`src/rtl/mm_pkg.sv`:
```
// Shared types and constants for the 32x32 matrix-multiply engine.
// Covers operand formats, FSM states and the operand memory map.
package mm_pkg;

   localparam int unsigned N         = 32;
   localparam int unsigned VLEN      = 16;
   localparam int unsigned RES_W     = 24;
   localparam int unsigned RAM_WORDS = 2176;
   localparam int unsigned ADDR_W    = 12;
   // 16 products of up to +64 reach +1024, which needs 12 signed bits
   localparam int unsigned P_W       = 12;

   localparam logic [ADDR_W-1:0] A_BASE  = 12'd0;
   localparam logic [ADDR_W-1:0] B_BASE  = 12'd1024;
   localparam logic [ADDR_W-1:0] SA_BASE = 12'd2048;
   localparam logic [ADDR_W-1:0] SB_BASE = 12'd2112;

   typedef enum logic [1:0] {
      MODE_INT8 = 2'd0,
      MODE_INT4 = 2'd1,
      MODE_VSQ  = 2'd2
   } mode_e;

   typedef enum logic [1:0] {
      StIdle = 2'd0,
      StComp = 2'd1,
      StDone = 2'd2
   } state_e;

   function automatic logic signed [7:0] decode_elem(input logic [7:0] raw, input mode_e mode);
      if (mode == MODE_INT8) return raw;
      return {{4{raw[3]}}, raw[3:0]};
   endfunction

endpackage

```
`src/rtl/mm_acc.sv`:
```
// Result register file: one write port, synchronous clear of every entry.
module mm_acc
   import mm_pkg::*;
(
   input  logic             clk,
   input  logic             clear,
   input  logic             we,
   input  logic [9:0]       addr,
   input  logic [RES_W-1:0] data
);

   logic [RES_W-1:0] registers [0:N*N-1];

   always_ff @(posedge clk) begin
      if (clear) begin
         for (int unsigned n = 0; n < N * N; n++) registers[n] <= '0;
      end else if (we) begin
         registers[addr] <= data;
      end
   end

endmodule

```
`src/rtl/mm_ram.sv`:
```
// Operand memory: elements on two combinational ports, VSQ scale nibbles on two more.
// Contents are preloaded from outside and never reset.
module mm_ram
   import mm_pkg::*;
(
   input  logic [ADDR_W-1:0] addr_a,
   input  logic [ADDR_W-1:0] addr_b,
   input  logic [ADDR_W-1:0] addr_sa,
   input  logic [ADDR_W-1:0] addr_sb,
   output logic [7:0]        data_a,
   output logic [7:0]        data_b,
   output logic [3:0]        scale_a,
   output logic [3:0]        scale_b
);

   logic [7:0] mem [0:RAM_WORDS-1];

   assign data_a  = mem[addr_a];
   assign data_b  = mem[addr_b];
   assign scale_a = mem[addr_sa][3:0];
   assign scale_b = mem[addr_sb][3:0];

endmodule

```
`src/rtl/mm_ctrl.sv`:
```
// Matrix-multiply engine top: FSM, i/j/k sweep and one MAC per cycle.
// Results land in acc.registers; o_done flags completion of the whole product.
module mm_ctrl
   import mm_pkg::*;
(
   input  logic       i_clk,
   input  logic       i_rst,
   input  logic [1:0] i_mode,
   input  logic       i_start,
   output logic       o_done
);

   state_e state_q, state_d;
   mode_e  mode_q, mode_d;
   logic [4:0] i_q, j_q, k_q;
   logic signed [RES_W-1:0] sum_q, sum_d, sum_next;
   logic signed [P_W-1:0]   p_q, p_d, p_next;
   logic [ADDR_W-1:0] addr_a, addr_b, addr_sa, addr_sb;
   logic [7:0] raw_a, raw_b, scale_prod;
   logic [3:0] scale_a, scale_b;
   logic signed [7:0]  elem_a, elem_b;
   logic signed [15:0] prod;
   logic signed [RES_W-1:0] prod_ext, p_ext, scale_ext, scaled;
   logic accept, last, vec_end, row_end, acc_we;

   assign accept  = i_start && (state_q != StComp);
   assign row_end = (k_q == 5'd31);
   assign vec_end = (k_q[3:0] == 4'hF);
   assign last    = row_end && (j_q == 5'd31) && (i_q == 5'd31);

   always_ff @(posedge i_clk) begin
      if (i_rst) state_q <= StIdle;
      else       state_q <= state_d;
   end

   always_comb begin
      state_d = state_q;
      unique case (state_q)
         StIdle, StDone: if (i_start) state_d = StComp;
         StComp:         if (last) state_d = StDone;
         default:        state_d = StIdle;
      endcase
   end

   always_comb begin
      o_done = (state_q == StDone);
      acc_we = (state_q == StComp) && row_end;
   end

   always_comb begin
      unique case (i_mode)
         2'd1:    mode_d = MODE_INT4;
         2'd2:    mode_d = MODE_VSQ;
         default: mode_d = MODE_INT8;
      endcase
   end

   always_ff @(posedge i_clk) begin
      if (i_rst) begin
         mode_q <= MODE_INT8;
         i_q    <= '0;
         j_q    <= '0;
         k_q    <= '0;
         sum_q  <= '0;
         p_q    <= '0;
      end else if (accept) begin
         mode_q <= mode_d;
         i_q    <= '0;
         j_q    <= '0;
         k_q    <= '0;
         sum_q  <= '0;
         p_q    <= '0;
      end else if (state_q == StComp) begin
         k_q   <= k_q + 5'd1;
         if (row_end) j_q <= j_q + 5'd1;
         if (row_end && (j_q == 5'd31)) i_q <= i_q + 5'd1;
         sum_q <= sum_d;
         p_q   <= p_d;
      end
   end

   always_comb begin
      addr_a  = A_BASE + {2'd0, i_q, k_q};
      addr_b  = B_BASE + {2'd0, k_q, j_q};
      addr_sa = SA_BASE + {6'd0, i_q, k_q[4]};
      addr_sb = SB_BASE + {6'd0, j_q, k_q[4]};
   end

   always_comb begin
      elem_a     = decode_elem(raw_a, mode_q);
      elem_b     = decode_elem(raw_b, mode_q);
      prod       = elem_a * elem_b;
      prod_ext   = {{(RES_W-16){prod[15]}}, prod};
      p_next     = p_q + $signed(prod[P_W-1:0]);
      p_ext      = {{(RES_W-P_W){p_next[P_W-1]}}, p_next};
      scale_prod = {4'd0, scale_a} * {4'd0, scale_b};
      scale_ext  = {{(RES_W-8){1'b0}}, scale_prod};
      scaled     = p_ext * scale_ext;
      sum_next   = sum_q;
      p_d        = '0;
      if (mode_q == MODE_VSQ) begin
         // Each 16-element vector is scaled once, on its last element
         if (vec_end) sum_next = sum_q + scaled;
         else         p_d      = p_next;
      end else begin
         sum_next = sum_q + prod_ext;
      end
      sum_d = row_end ? '0 : sum_next;
   end

   mm_ram ram_a (
      .addr_a  (addr_a),
      .addr_b  (addr_b),
      .addr_sa (addr_sa),
      .addr_sb (addr_sb),
      .data_a  (raw_a),
      .data_b  (raw_b),
      .scale_a (scale_a),
      .scale_b (scale_b)
   );

   mm_acc acc (
      .clk   (i_clk),
      .clear (i_rst),
      .we    (acc_we),
      .addr  ({i_q, j_q}),
      .data  (sum_next)
   );

endmodule

```
`config.mk`:
```
export PLATFORM = ihp-sg13g2
export DESIGN_NAME = mm_ctrl
export DESIGN_NICKNAME = d
export VERILOG_FILES = /design/src/rtl/mm_pkg.sv /design/src/rtl/mm_acc.sv /design/src/rtl/mm_ram.sv /design/src/rtl/mm_ctrl.sv
export SDC_FILE = /design/constraint.sdc
export NUM_CORES = 1
export LEC_CHECK = 0
export BUFFER_PORTS_ARGS = -buffer_cell sg13g2_buf_2
export CORE_AREA = 17 17 80 83
export CTS_CLUSTER_SIZE = 4
export DETAILED_ROUTE_END_ITERATION = 10
export DIE_AREA = 0 0 97 100
export GPL_TIMING_DRIVEN = 0
export PLACE_DENSITY = 0.66
export SLEW_MARGIN = 25
export SYNTH_ARGS = -nofsm -noshare
export SYNTH_HDL_FRONTEND = slang
export SYNTH_SLANG_ARGS = --single-unit
```
`constraint.sdc`:
```
create_clock -name i_clk -period 1.05 [get_ports i_clk]
set_input_delay 0.0525 -clock i_clk [delete_from_list [all_inputs] [get_ports i_clk]]
set_output_delay 0.0525 -clock i_clk [all_outputs]
set_load 0.01 [all_outputs]
```
* After elaboration in Yosys (flattened, before gate mapping)
Cells that the tools add are included.
Operators by class: add/sub/neg operators 3, equality and inequality tests 8, multiplexer cells 3, reduce and logical (&&, ||, !) cells 9
Operator list (number):
- 5-bit by 1-bit adder with 5-bit output (second input constant) | 3
- 5-bit == test (second input constant) | 3
- 2-bit AND reduction | 3
- 2-bit two-way mux | 2
- 2-bit != test (second input constant) | 2
- 2-bit one-hot mux with 2 select lines | 1
- 2-bit OR reduction | 2
- 1-bit logical AND | 3
- 2-bit by 1-bit == test with 1-bit output (second input constant) | 1
- 2-bit == test (second input constant) | 1
- 2-bit zero test | 1
- 2-bit by 1-bit != test with 1-bit output (second input constant) | 1
Word-level totals: flip-flop bits (word level) 17, input port bits 5, output and inout bits 1, word-level logic and storage cells 27

* Logic depth before layout (Yosys ltp)
Gate-level depths: netlist of run 1.
depth in word-level cells 5, gate-level depth with buffers 6, gate-level depth less buffers 4

* Worst setup path before layout of run 1
OpenSTA, ideal clock, no wires.
kind flip-flop to flip-flop, from reg j_q[1], to reg i_q[3], arrival time 0.869 ns, data required time 0.928 ns, path slack 0.060 ns, stages on the path, launching flop included 6, buffers on the path 1, period minus slack after synthesis 0.990 ns, cells stage by stage dfrbpq_1 -> nand4_1 -> or2_1 -> buf_4 -> nor4_2 -> mux2_1
Between the ends: longest elaborated chain between the ends 3
Ends and longest elaborated chain:
- start, declared | line mm_ctrl.sv:15 | logic [4:0] i_q, j_q, k_q;
- start signal, assigned | line mm_ctrl.sv:75 | if (row_end) j_q <= j_q + 5'd1;
- 5-bit == test | line mm_ctrl.sv:76 | if (row_end && (j_q == 5'd31)) i_q <= i_q + 5'd1;
- 1-bit logical AND | line mm_ctrl.sv:76
- 2-bit AND reduction (no source line)
- end signal, assigned | line mm_ctrl.sv:76
- end, declared | line mm_ctrl.sv:15
No other way between the ends. A chain may end at the register's enable or synchronous reset.

* Final worst setup path of run 1
from reg k_q[4], to reg i_q[0]
Between the ends: longest elaborated chain between the ends 3
Ends and longest elaborated chain:
- start, declared | line mm_ctrl.sv:15
- start signal, assigned | line mm_ctrl.sv:74 | k_q <= k_q + 5'd1;
- 5-bit == test | line mm_ctrl.sv:27 | assign row_end = (k_q == 5'd31);
- 1-bit logical AND | line mm_ctrl.sv:76
- 2-bit AND reduction (no source line)
No other way between the ends.

==> results.ini, run 1 <==
[global_routing]
grt_pass1_wl_um=4050
grt_max_degree=9
antenna_found_initial=0
overflow=0
first_global_vias=715
track_usage=0.0407

[detailed_routing]
dr.pass1.iters=4
wl_metal4_um=65
drt_wl_total_um=2460
drtAntennaViolNets=0
drt-wirelength-per-cell_um=17.2
first_iter_violations=26
vias=761
metal2_length_um=1430
drc=0
vias_per_cell=5.32
wl_metal3_um=966

[critical_path]
timing.rr.end=i_q[0]$_SDFFE_PP0P_
r2r_start=k_q[4]$_SDFFE_PP0P_
worst_ep_arrival_time_ns=1.16
cp-start-kind=flop
crit_fanout=8
cp-end-kind=flop
rr_worst_depth=8
criticalPathCategory=reg -> reg
ff2ff_setup_slack_ns=-0.04
worstPathRequired_ns=1.12

[floorplanning]
die_x_um=97
die-height_um=100
fp.dieArea_mm2=0.00970
ios=6
fp-row-count=16
core_mm2=0.00377
tap_cells=0
start_util=0.439

[cells_and_area]
fin_nets=147
drive_gt1_frac=0.210
area_delta_synth_final_pct=29.4
diodes=0
finalNonFillerCells=143

[logic_synthesis]
netlist_area_mm2=0.00166
synth_seq_cells=17
synthTopCellsByArea=dfrbpq_1, nor2_1, or3_1
synth_mux_area_frac=0.0438
synth_top_flop_cell=dfrbpq_1
yosysMostFrequentCell=dfrbpq_1
yosysTopAreaCellShare=0.503
synth_common_cells=dfrbpq_1, nor2_1, a21oi_1
synth_comb_area_leader=simple AND/OR/NAND/NOR gates
synth_xor_area_frac=0.0526
synth_area_per_cell_um2=16.7
ys_types=24
ys_seq_area_frac=0.503
synth_top_area_cell=dfrbpq_1
ys_warn_count=1
synth-simple-area-share=0.257
syn_inst=99
synth_compound_area_frac=0.0843

[sta]
fin_crit_ns=1.09
fmax_mhz=915
worst_slack_ns=-0.0431
rsz0062_at_grt=true
worst_pin_slew_ns=0.199
worst_clock_skew_ns=0.00285
finalMaxSlewViolations=0
fin_crit_sh=1.04
hold_ws_ns=0.0894
hold_viol=0
worst_slew_margin_rel=0.921
setup_viol=6
drv_fanout=0

[placed_design]
gp_congestion=0.436
dp_hpwl_um=1570
dp_cells=120
portBuffers=3

[outcome]
status=finished with violations
violations=setup timing

[worst_hold_path]
worstHoldPathType=in -> reg
whs_path_depth=3
hp-start=i_start
hold_end=state_q[1]$_SDFFE_PP0P_

[cts]
path_clk_slew_ns=0.06
cts_tree=built
root_buffer=buf_2
cts_inserted_buffers=5
clk_path_buf_depth=2
htree_levels=2
clock_latency_ns=0.19
cts_sinks=17

[pwr]
p_leak_nw=112
ir_drop_uv=2090
power.density_mw_per_mm2=554
p_total_mw=1.19

[run]
drv_cap=0

## cell usage in the layout, fill, tap and decap left out, drive strengths merged
cell / instances
buf: 29
tiehi: 17
dfrbpq: 17
nor2: 13
inv: 9
a21oi: 8
or3: 6
o21ai: 6
nor3: 6
nand2: 5
mux2: 4
xnor2: 4
nor2b: 3
nand4: 3
nand3: 2
and2: 2
xor2: 2
nand2b: 2
or2: 1
or4: 1
a21o: 1
nor4: 1
dlygate4sd3: 1
## per-stage QoR
step                TNS (ns)  area (um2)   util  setup slack [ns]
finish                -0.192        2140  0.568           -0.0431
CTS                 -0.00700        2080  0.552          -0.00700
global placement     -0.0206        1800  0.477           -0.0192
detailed placement    -0.593        1810  0.481            -0.108
global route          -0.866        2140  0.568            -0.105
floorplan                  0        1770      -            0.0597
## critical path, cell delays in order, from the launching register on
cell      delay [ns]
dfrbpq_1        0.20
nand3_1         0.09
buf_1           0.08
or3_1           0.15
buf_8           0.10
buf_16          0.07
buf_16          0.07
or3_1           0.14
a21oi_2         0.07
## registers in the layout (all words and copies together), names as in the netlist
signal,count
j_q,5
k_q,5
i_q,5
state_q,2
## power by group
part	internal (mW)	switching (mW)	total [mW]
registers	0.879	0.00440	0.884
logic	0.0174	0.0323	0.0497
clock network	0.103	0.151	0.255
total	1.00	0.188	1.19
## what timing repair did
action,4_1_cts,5_1_grt
setup buffers,13,3
setup endpoints to repair,12,14
pin swaps,4,8
hold buffers,1,0
endpoints found under the hold margin,1,0
gates resized for setup,15,9
## area by class of cell
cell class | count | area, um2
tie cells | 17 | 123
inverters | 6 | 32.7
clock buffers | 5 | 45.4
clock inverters | 3 | 16.3
repair buffers | 21 | 225
flip-flops and latches | 17 | 842
multi-input cells | 70 | 767
fillers | 206 | 1630
plain buffers | 4 | 90.7
## logic make-up (layout without fill, tap and decap cells)
logic type,count (synthesis),after routing
AOI/OAI and AO/OA,15,15
other,1,17
buffers and inverters,11,39
and+or+nand+nor,45,45
DFF,17,17
muxes,4,4
xor gates and xnor gates,6,6
## per-layer routing
layer   track usage  vias up  part of all wire
Metal4      0.00266        0             0.026
Metal3       0.0592       20              0.39
Metal2        0.109      328              0.58
Metal5            0        -                 0
Metal1            -      413                 -
## how the worst max path moves through the flow
stage                            start             endpoint  slack, ns  cells after the start
6_report           k_q[4]$_SDFFE_PP0P_  i_q[0]$_SDFFE_PP0P_      -0.04                      8
2_1_floorplan      j_q[1]$_SDFFE_PP0P_  i_q[3]$_SDFFE_PP0P_       0.06                      5
4_1_cts            k_q[3]$_SDFFE_PP0P_  j_q[3]$_SDFFE_PP0P_     -0.007                      7
3_5_place_dp   state_q[1]$_SDFFE_PP0P_  j_q[2]$_SDFFE_PP0P_      -0.11                      7
5_1_grt            k_q[4]$_SDFFE_PP0P_  i_q[0]$_SDFFE_PP0P_      -0.10                      8
3_3_place_gp       j_q[1]$_SDFFE_PP0P_  i_q[3]$_SDFFE_PP0P_      -0.02                      5
Note: power is estimated with default switching activity, not from simulation.
==> inputs of run 2 (changes only) <==
--- a/config.mk
+++ b/config.mk
@@ -5,13 +5,14 @@
 export SDC_FILE = /design/constraint.sdc
 export NUM_CORES = 1
 export LEC_CHECK = 0
+export ABC_AREA = 1
 export BUFFER_PORTS_ARGS = -buffer_cell sg13g2_buf_2
 export CORE_AREA = 17 17 80 83
 export CTS_CLUSTER_SIZE = 4
 export DETAILED_ROUTE_END_ITERATION = 10
 export DIE_AREA = 0 0 97 100
 export GPL_TIMING_DRIVEN = 0
-export PLACE_DENSITY = 0.66
+export PLACE_DENSITY = 0.64
 export SLEW_MARGIN = 25
 export SYNTH_ARGS = -nofsm -noshare
 export SYNTH_HDL_FRONTEND = slang
==> results.ini, run 2 <==
[logic_synthesis]
syn_inst=107  ; +8.1%
synthTopCellsByArea=dfrbpq_1, nand2_1, nor2_1
netlist_area_mm2=0.00159  ; -4.3%
synth_top_area_cell=dfrbpq_1
synth_area_per_cell_um2=14.8  ; -11%
ys_warn_count=1  ; unchanged
synth_common_cells=nand2_1, dfrbpq_1, nor2_1
yosysTopAreaCellShare=0.525  ; +0.0224
yosysMostFrequentCell=nand2_1
ys_seq_area_frac=0.525  ; +0.0224
synth_top_flop_cell=dfrbpq_1
ys_types=19  ; -21%
synth_seq_cells=17  ; unchanged

[detailed_routing]
first_iter_violations=35  ; +35%
dr.pass1.iters=4  ; unchanged
drc=0  ; unchanged
drt_wl_total_um=2100  ; -15%
vias=696  ; -8.5%
vias_per_cell=4.87  ; -8.5%
drt-wirelength-per-cell_um=14.7  ; -15%
drtAntennaViolNets=0  ; unchanged

[cts]
cts_tree=built
cts_resized=0  ; -15
clk_path_buf_depth=2  ; unchanged
clock_latency_ns=0.18  ; about the same
path_clk_slew_ns=0.05  ; about the same
cts_sinks=17  ; unchanged
cts_inserted_buffers=5  ; unchanged
htree_levels=2  ; unchanged
root_buffer=buf_2

[sta]
fin_crit_sh=0.887  ; -0.154
fmax_mhz=1070  ; +17%
worst_clock_skew_ns=0.00122  ; -0.00163 ns
fin_crit_ns=0.932  ; -0.162 ns
worst_pin_slew_ns=0.156  ; -0.0433 ns
finalMaxSlewViolations=0  ; unchanged
rsz0062_at_grt=false
hold_viol=0  ; unchanged
worst_slew_margin_rel=0.938  ; +0.0173
drv_fanout=0  ; unchanged
finalSetupTns_ns=0  ; +0.192 ns
setup_viol=0  ; -6

[cells_and_area]
diodes=0  ; unchanged
area_delta_synth_final_pct=17.6
layout_common_cells=nand2_1, nor2_1, dfrbpq_1, tiehi, inv_1
top_regs=i_q (5), j_q (5), k_q (5)
drive_gt1_frac=0.140  ; -0.0699
final_common_cell=nand2_1
fin_nets=147  ; unchanged
fillers=228  ; +11%

[critical_path]
criticalPathCategory=reg -> reg
cp-end-kind=flop
worstPathRequired_ns=1.12  ; about the same
cp-start-kind=flop
crit_fanout=5  ; -3
worst_ep_arrival_time_ns=1.00  ; -0.16 ns

[floorplanning]
start_util=0.420  ; -0.0187
ios=6  ; unchanged
fp-row-count=16  ; unchanged
fp.dieArea_mm2=0.00970  ; unchanged
core_mm2=0.00377  ; unchanged
tap_cells=0  ; unchanged
die-height_um=100  ; unchanged
die_x_um=97  ; unchanged

[global_routing]
overflow=0  ; unchanged
antenna_found_initial=0  ; unchanged
grt_max_degree=9  ; unchanged
first_global_vias=689  ; -3.6%
track_usage=0.0352  ; -0.00546
grt_pass1_wl_um=3610  ; -11%

[pwr]
ir_drop_uv=6180  ; +200%
p_total_mw=1.17  ; -1.4%
p_leak_nw=123  ; +9.9%
power.density_mw_per_mm2=628  ; +13%

[placed_design]
portBuffers=3  ; unchanged
gp_congestion=0.436  ; unchanged
dp_hpwl_um=1620  ; +3.3%

[outcome]
status=completed

[worst_hold_path]
worstHoldPathType=in -> reg

[run]
drv_cap=0  ; unchanged

==> run 2: cell families (layout without fill, tap and decap cells) <==
family / after synthesis / count (layout) / synth area share
AO/OA/AOI/OAI: 6 / 6 / 0.0378
XOR/XNOR: 1 / 1 / 0.00915
buffers and inverters: 10 / 30 / 0.0378
flip-flops: 17 / 17 / 0.525
other: 1 / 17 / 0.00458
AND/OR/NAND/NOR: 72 / 72 / 0.386
==> run 2: critical path, stage by stage, from the launching register on <==
cell      delay [ns]
dfrbpq_1        0.21
inv_4           0.03
nand2_2         0.07
nor2_2          0.09
nand2_2         0.09
nor2b_2         0.12
nand3_1         0.13
a21oi_1         0.08
==> run 2: worst paths after layout <==
kind,slack (ns),start,to,cells after the start
worst max-delay path,0.12,state_q[1]$_SDFFE_PP0P_,i_q[1]$_SDFFE_PP0P_,7
worst min-delay path,0.06,i_start,state_q[0]$_SDFFE_PP0P_,3
worst max register to register,0.12,state_q[1]$_SDFFE_PP0P_,i_q[1]$_SDFFE_PP0P_,7
worst min register to register,0.30,i_q[1]$_SDFFE_PP0P_,i_q[1]$_SDFFE_PP0P_,2
==> run 2: metal layers <==
layer | vias up | routed length [um] | track usage | part of all wire
Metal1 | 405 | - | - | -
Metal4 | 0 | 39 | 0 | 0.019
Metal2 | 285 | 1160 | 0.0927 | 0.55
Metal3 | 6 | 901 | 0.0539 | 0.43
Metal5 | - | 0 | 0 | 0
==> run 2: repair_timing <==
action,4_1_cts,5_1_grt
setup endpoints to repair,0,7
setup buffers,0,7
hold endpoints to repair,2,0
hold buffers,1,0
==> run 2: layout make-up <==
type | instances | area (um2) | share of cell area
tie | 17 | 123 | 0.0661
timing repair buffer | 12 | 102 | 0.0545
multi-input combinational | 79 | 686 | 0.368
clock buffer | 5 | 45.4 | 0.0243
clock inverter | 3 | 16.3 | 0.00875
sequential | 17 | 833 | 0.446
inverter | 10 | 59.9 | 0.0321
==> run 2: power by group <==
part / switching [mW] / total [mW] / internal, mW
Combinational: 0.0262 / 0.0416 / 0.0154
Sequential: 0.00297 / 0.881 / 0.878
Clock: 0.146 / 0.249 / 0.103
Total: 0.175 / 1.17 / 0.996
==> run 2: metrics by stage <==
step | cells | setup slack [ns] | util | cell area (um2) | hold slack [ns]
2_1_floorplan | 123 | 0.215 | - | 1700 | 0.105
5_1_grt | 143 | 0.00138 | 0.494 | 1870 | 0.0574
6_report | 143 | 0.118 | 0.494 | 1870 | 0.0638
3_5_place_dp | 127 | 0.0718 | 0.460 | 1740 | 0.194
3_3_place_gp | 126 | 0.0976 | 0.458 | 1730 | 0.191
4_1_cts | 136 | 0.0519 | 0.481 | 1810 | 0.0610
==> inputs of run 3 (changes only) <==
--- a/config.mk
+++ b/config.mk
@@ -13,6 +13,7 @@
 export DIE_AREA = 0 0 97 100
 export GPL_TIMING_DRIVEN = 0
 export PLACE_DENSITY = 0.64
+export RECOVER_POWER = 100
 export SLEW_MARGIN = 25
 export SYNTH_ARGS = -nofsm -noshare
 export SYNTH_HDL_FRONTEND = slang
==> results.ini, run 3 (synthesized netlist as in run 2, its figures left out) <==
[outcome]
status=completed

[placed_design]
dp_cells=127  ; unchanged
portBuffers=3  ; unchanged
placed_cell_area_mm2=0.00174  ; unchanged
gp_congestion=0.436  ; unchanged
dp_hpwl_um=1620  ; unchanged

[floorplanning]
fp.dieArea_mm2=0.00970  ; unchanged
core_mm2=0.00377  ; unchanged
fp-row-count=16  ; unchanged
die-height_um=100  ; unchanged
die_x_um=97  ; unchanged
ios=6  ; unchanged
tap_cells=0  ; unchanged
start_util=0.420  ; unchanged

[sta]
hold_viol=0  ; unchanged
finalMaxSlewViolations=0  ; unchanged
fin_crit_sh=0.887  ; about the same
rsz0062_at_grt=false
drv_fanout=0  ; unchanged
finalSetupTns_ns=0  ; unchanged
setup_viol=0  ; unchanged
fmax_mhz=1070  ; about the same
worst_clock_skew_ns=0.00115  ; -0.0000656 ns
fin_crit_ns=0.932  ; -0.0000160 ns
worst_slew_margin_rel=0.937  ; about the same
worst_pin_slew_ns=0.157  ; +0.00120 ns
hold_ws_ns=0.0638  ; +0.0000580 ns

[global_routing]
first_global_vias=689  ; unchanged
grt_max_degree=9  ; unchanged
grt_pass1_wl_um=3610  ; unchanged
overflow=0  ; unchanged
track_usage=0.0352  ; unchanged
antenna_found_initial=0  ; unchanged

[cells_and_area]
final_area_mm2=0.00186  ; -0.29%
top_regs=i_q (5), j_q (5), k_q (5)
fillers=227  ; -0.44%
diodes=0  ; unchanged
drive_gt1_frac=0.126  ; -0.0140
fin_nets=147  ; unchanged
layout_common_cells=nand2_1, nor2_1, dfrbpq_1, tiehi, inv_1
final_common_cell=nand2_1
area_delta_synth_final_pct=17.3
finalNonFillerCells=143  ; unchanged

[detailed_routing]
vias_per_cell=4.88  ; +0.29%
first_iter_violations=37  ; +5.7%
dr.pass1.iters=4  ; unchanged
drt-wirelength-per-cell_um=14.5  ; -1.0%
drt_wl_total_um=2080  ; -1.0%
drtAntennaViolNets=0  ; unchanged
drc=0  ; unchanged
vias=698  ; +0.29%

[pwr]
power_frac_clock=0.213  ; about the same
power.density_mw_per_mm2=630  ; +0.28%
ir_drop_uv=6170  ; -0.14%
p_total_mw=1.17  ; about the same
combPwrFrac=0.035  ; about the same
p_leak_nw=124  ; +0.52%
p_int_uw=996  ; about the same
seqPwrFrac=0.752  ; about the same
switching_power_uw=175  ; about the same
switching_share=0.149  ; about the same

[cts]
cts_tree=built
cts_inserted_buffers=5  ; unchanged
root_buffer=buf_2
path_clk_slew_ns=0.05  ; about the same
cts_resized=0  ; unchanged
clock_latency_ns=0.18  ; about the same
cts_sinks=17  ; unchanged
clk_path_buf_depth=2  ; unchanged
htree_levels=2  ; unchanged

[critical_path]
crit_fanout=5  ; unchanged
rr_worst_depth=8  ; +1
r2r_start=state_q[0]$_SDFFE_PP0P_
ff2ff_setup_slack_ns=0.12  ; about the same
worst_ep_arrival_time_ns=1.00  ; about the same
timing.rr.end=i_q[4]$_SDFFE_PP0P_
cp-end-kind=flop
criticalPathCategory=reg -> reg
cp-start-kind=flop
worstPathRequired_ns=1.12  ; about the same

[worst_hold_path]
hold_end=state_q[0]$_SDFFE_PP0P_
hp-start=i_start
whs_path_depth=3  ; unchanged
worstHoldPathType=in -> reg

[run]
drv_cap=0  ; unchanged

[run 3: cell count changes in the layout (fill, tap and decap cells not counted)]
cell / change
buf_1: +1
buf_2: -1
nor2_1: +1
nor2_2: -1
[run 3: cell type report]
type,count,area (um2),share of cell area
timing repair buffer,12,99.8,0.0537
clock buffer,5,45.4,0.0244
multi-input combinational,79,682,0.367
tie,17,123,0.0663
sequential,17,833,0.448
inverter,10,59.9,0.0322
clock inverter,3,16.3,0.00878
[run 3: power groups by stage]
stage | registers, mW | logic [mW] | clock network, mW
6_report | 0.881 | 0.0415 | 0.249
5_1_grt | 0.878 | 0.0476 | 0.294
4_1_cts | 0.880 | 0.0390 | 0.261
3_5_place_dp | 0.895 | 0.0367 | 0
3_3_place_gp | 0.895 | 0.0354 | 0
2_1_floorplan | 0.894 | 0.0266 | 0
[run 3: how the worst max path moves through the flow]
stage	slack, ns	depth (start not counted)	start	to
after floorplan	0.21	8	state_q[1]$_SDFFE_PP0P_	i_q[0]$_SDFFE_PP0P_
after global placement	0.1	8	state_q[1]$_SDFFE_PP0P_	i_q[0]$_SDFFE_PP0P_
after detailed placement	0.07	7	state_q[1]$_SDFFE_PP0P_	i_q[1]$_SDFFE_PP0P_
after CTS	0.05	7	state_q[1]$_SDFFE_PP0P_	i_q[1]$_SDFFE_PP0P_
after global routing	0.001	7	state_q[0]$_SDFFE_PP0P_	j_q[3]$_SDFFE_PP0P_
final	0.12	8	state_q[0]$_SDFFE_PP0P_	i_q[4]$_SDFFE_PP0P_
[run 3: through the flow]
stage,setup slack (ns),utilization
global route,0.00138,0.493
global placement,0.0976,0.458
detailed placement,0.0718,0.460
finish,0.118,0.493
CTS,0.0519,0.481
floorplan,0.215,-
[run 3: what timing repair did]
action / CTS / global route
endpoints found under the hold margin: 2 / 0
setup buffers: 0 / 7
endpoints found under the setup margin: 0 / 7
hold buffers: 1 / 0
[run 3: per-layer routing]
layer   up-vias  share of wire  GRT usage  wire (um)
Metal2      284           0.54     0.0927       1130
Metal1      406              -          -          -
Metal4        0          0.027          0         56
Metal3        8           0.43     0.0539        896
Metal5        -              0          0          0
[run 3: critical path, cell delays in order, from the launching register on]
cell and delay (ns):
dfrbpq_1 0.21, inv_1 0.06, nor2_2 0.09, nand2_2 0.08
nor2_2 0.11, nand3_1 0.12, nand2_1 0.06, nand2_1 0.05
nor2b_1 0.05
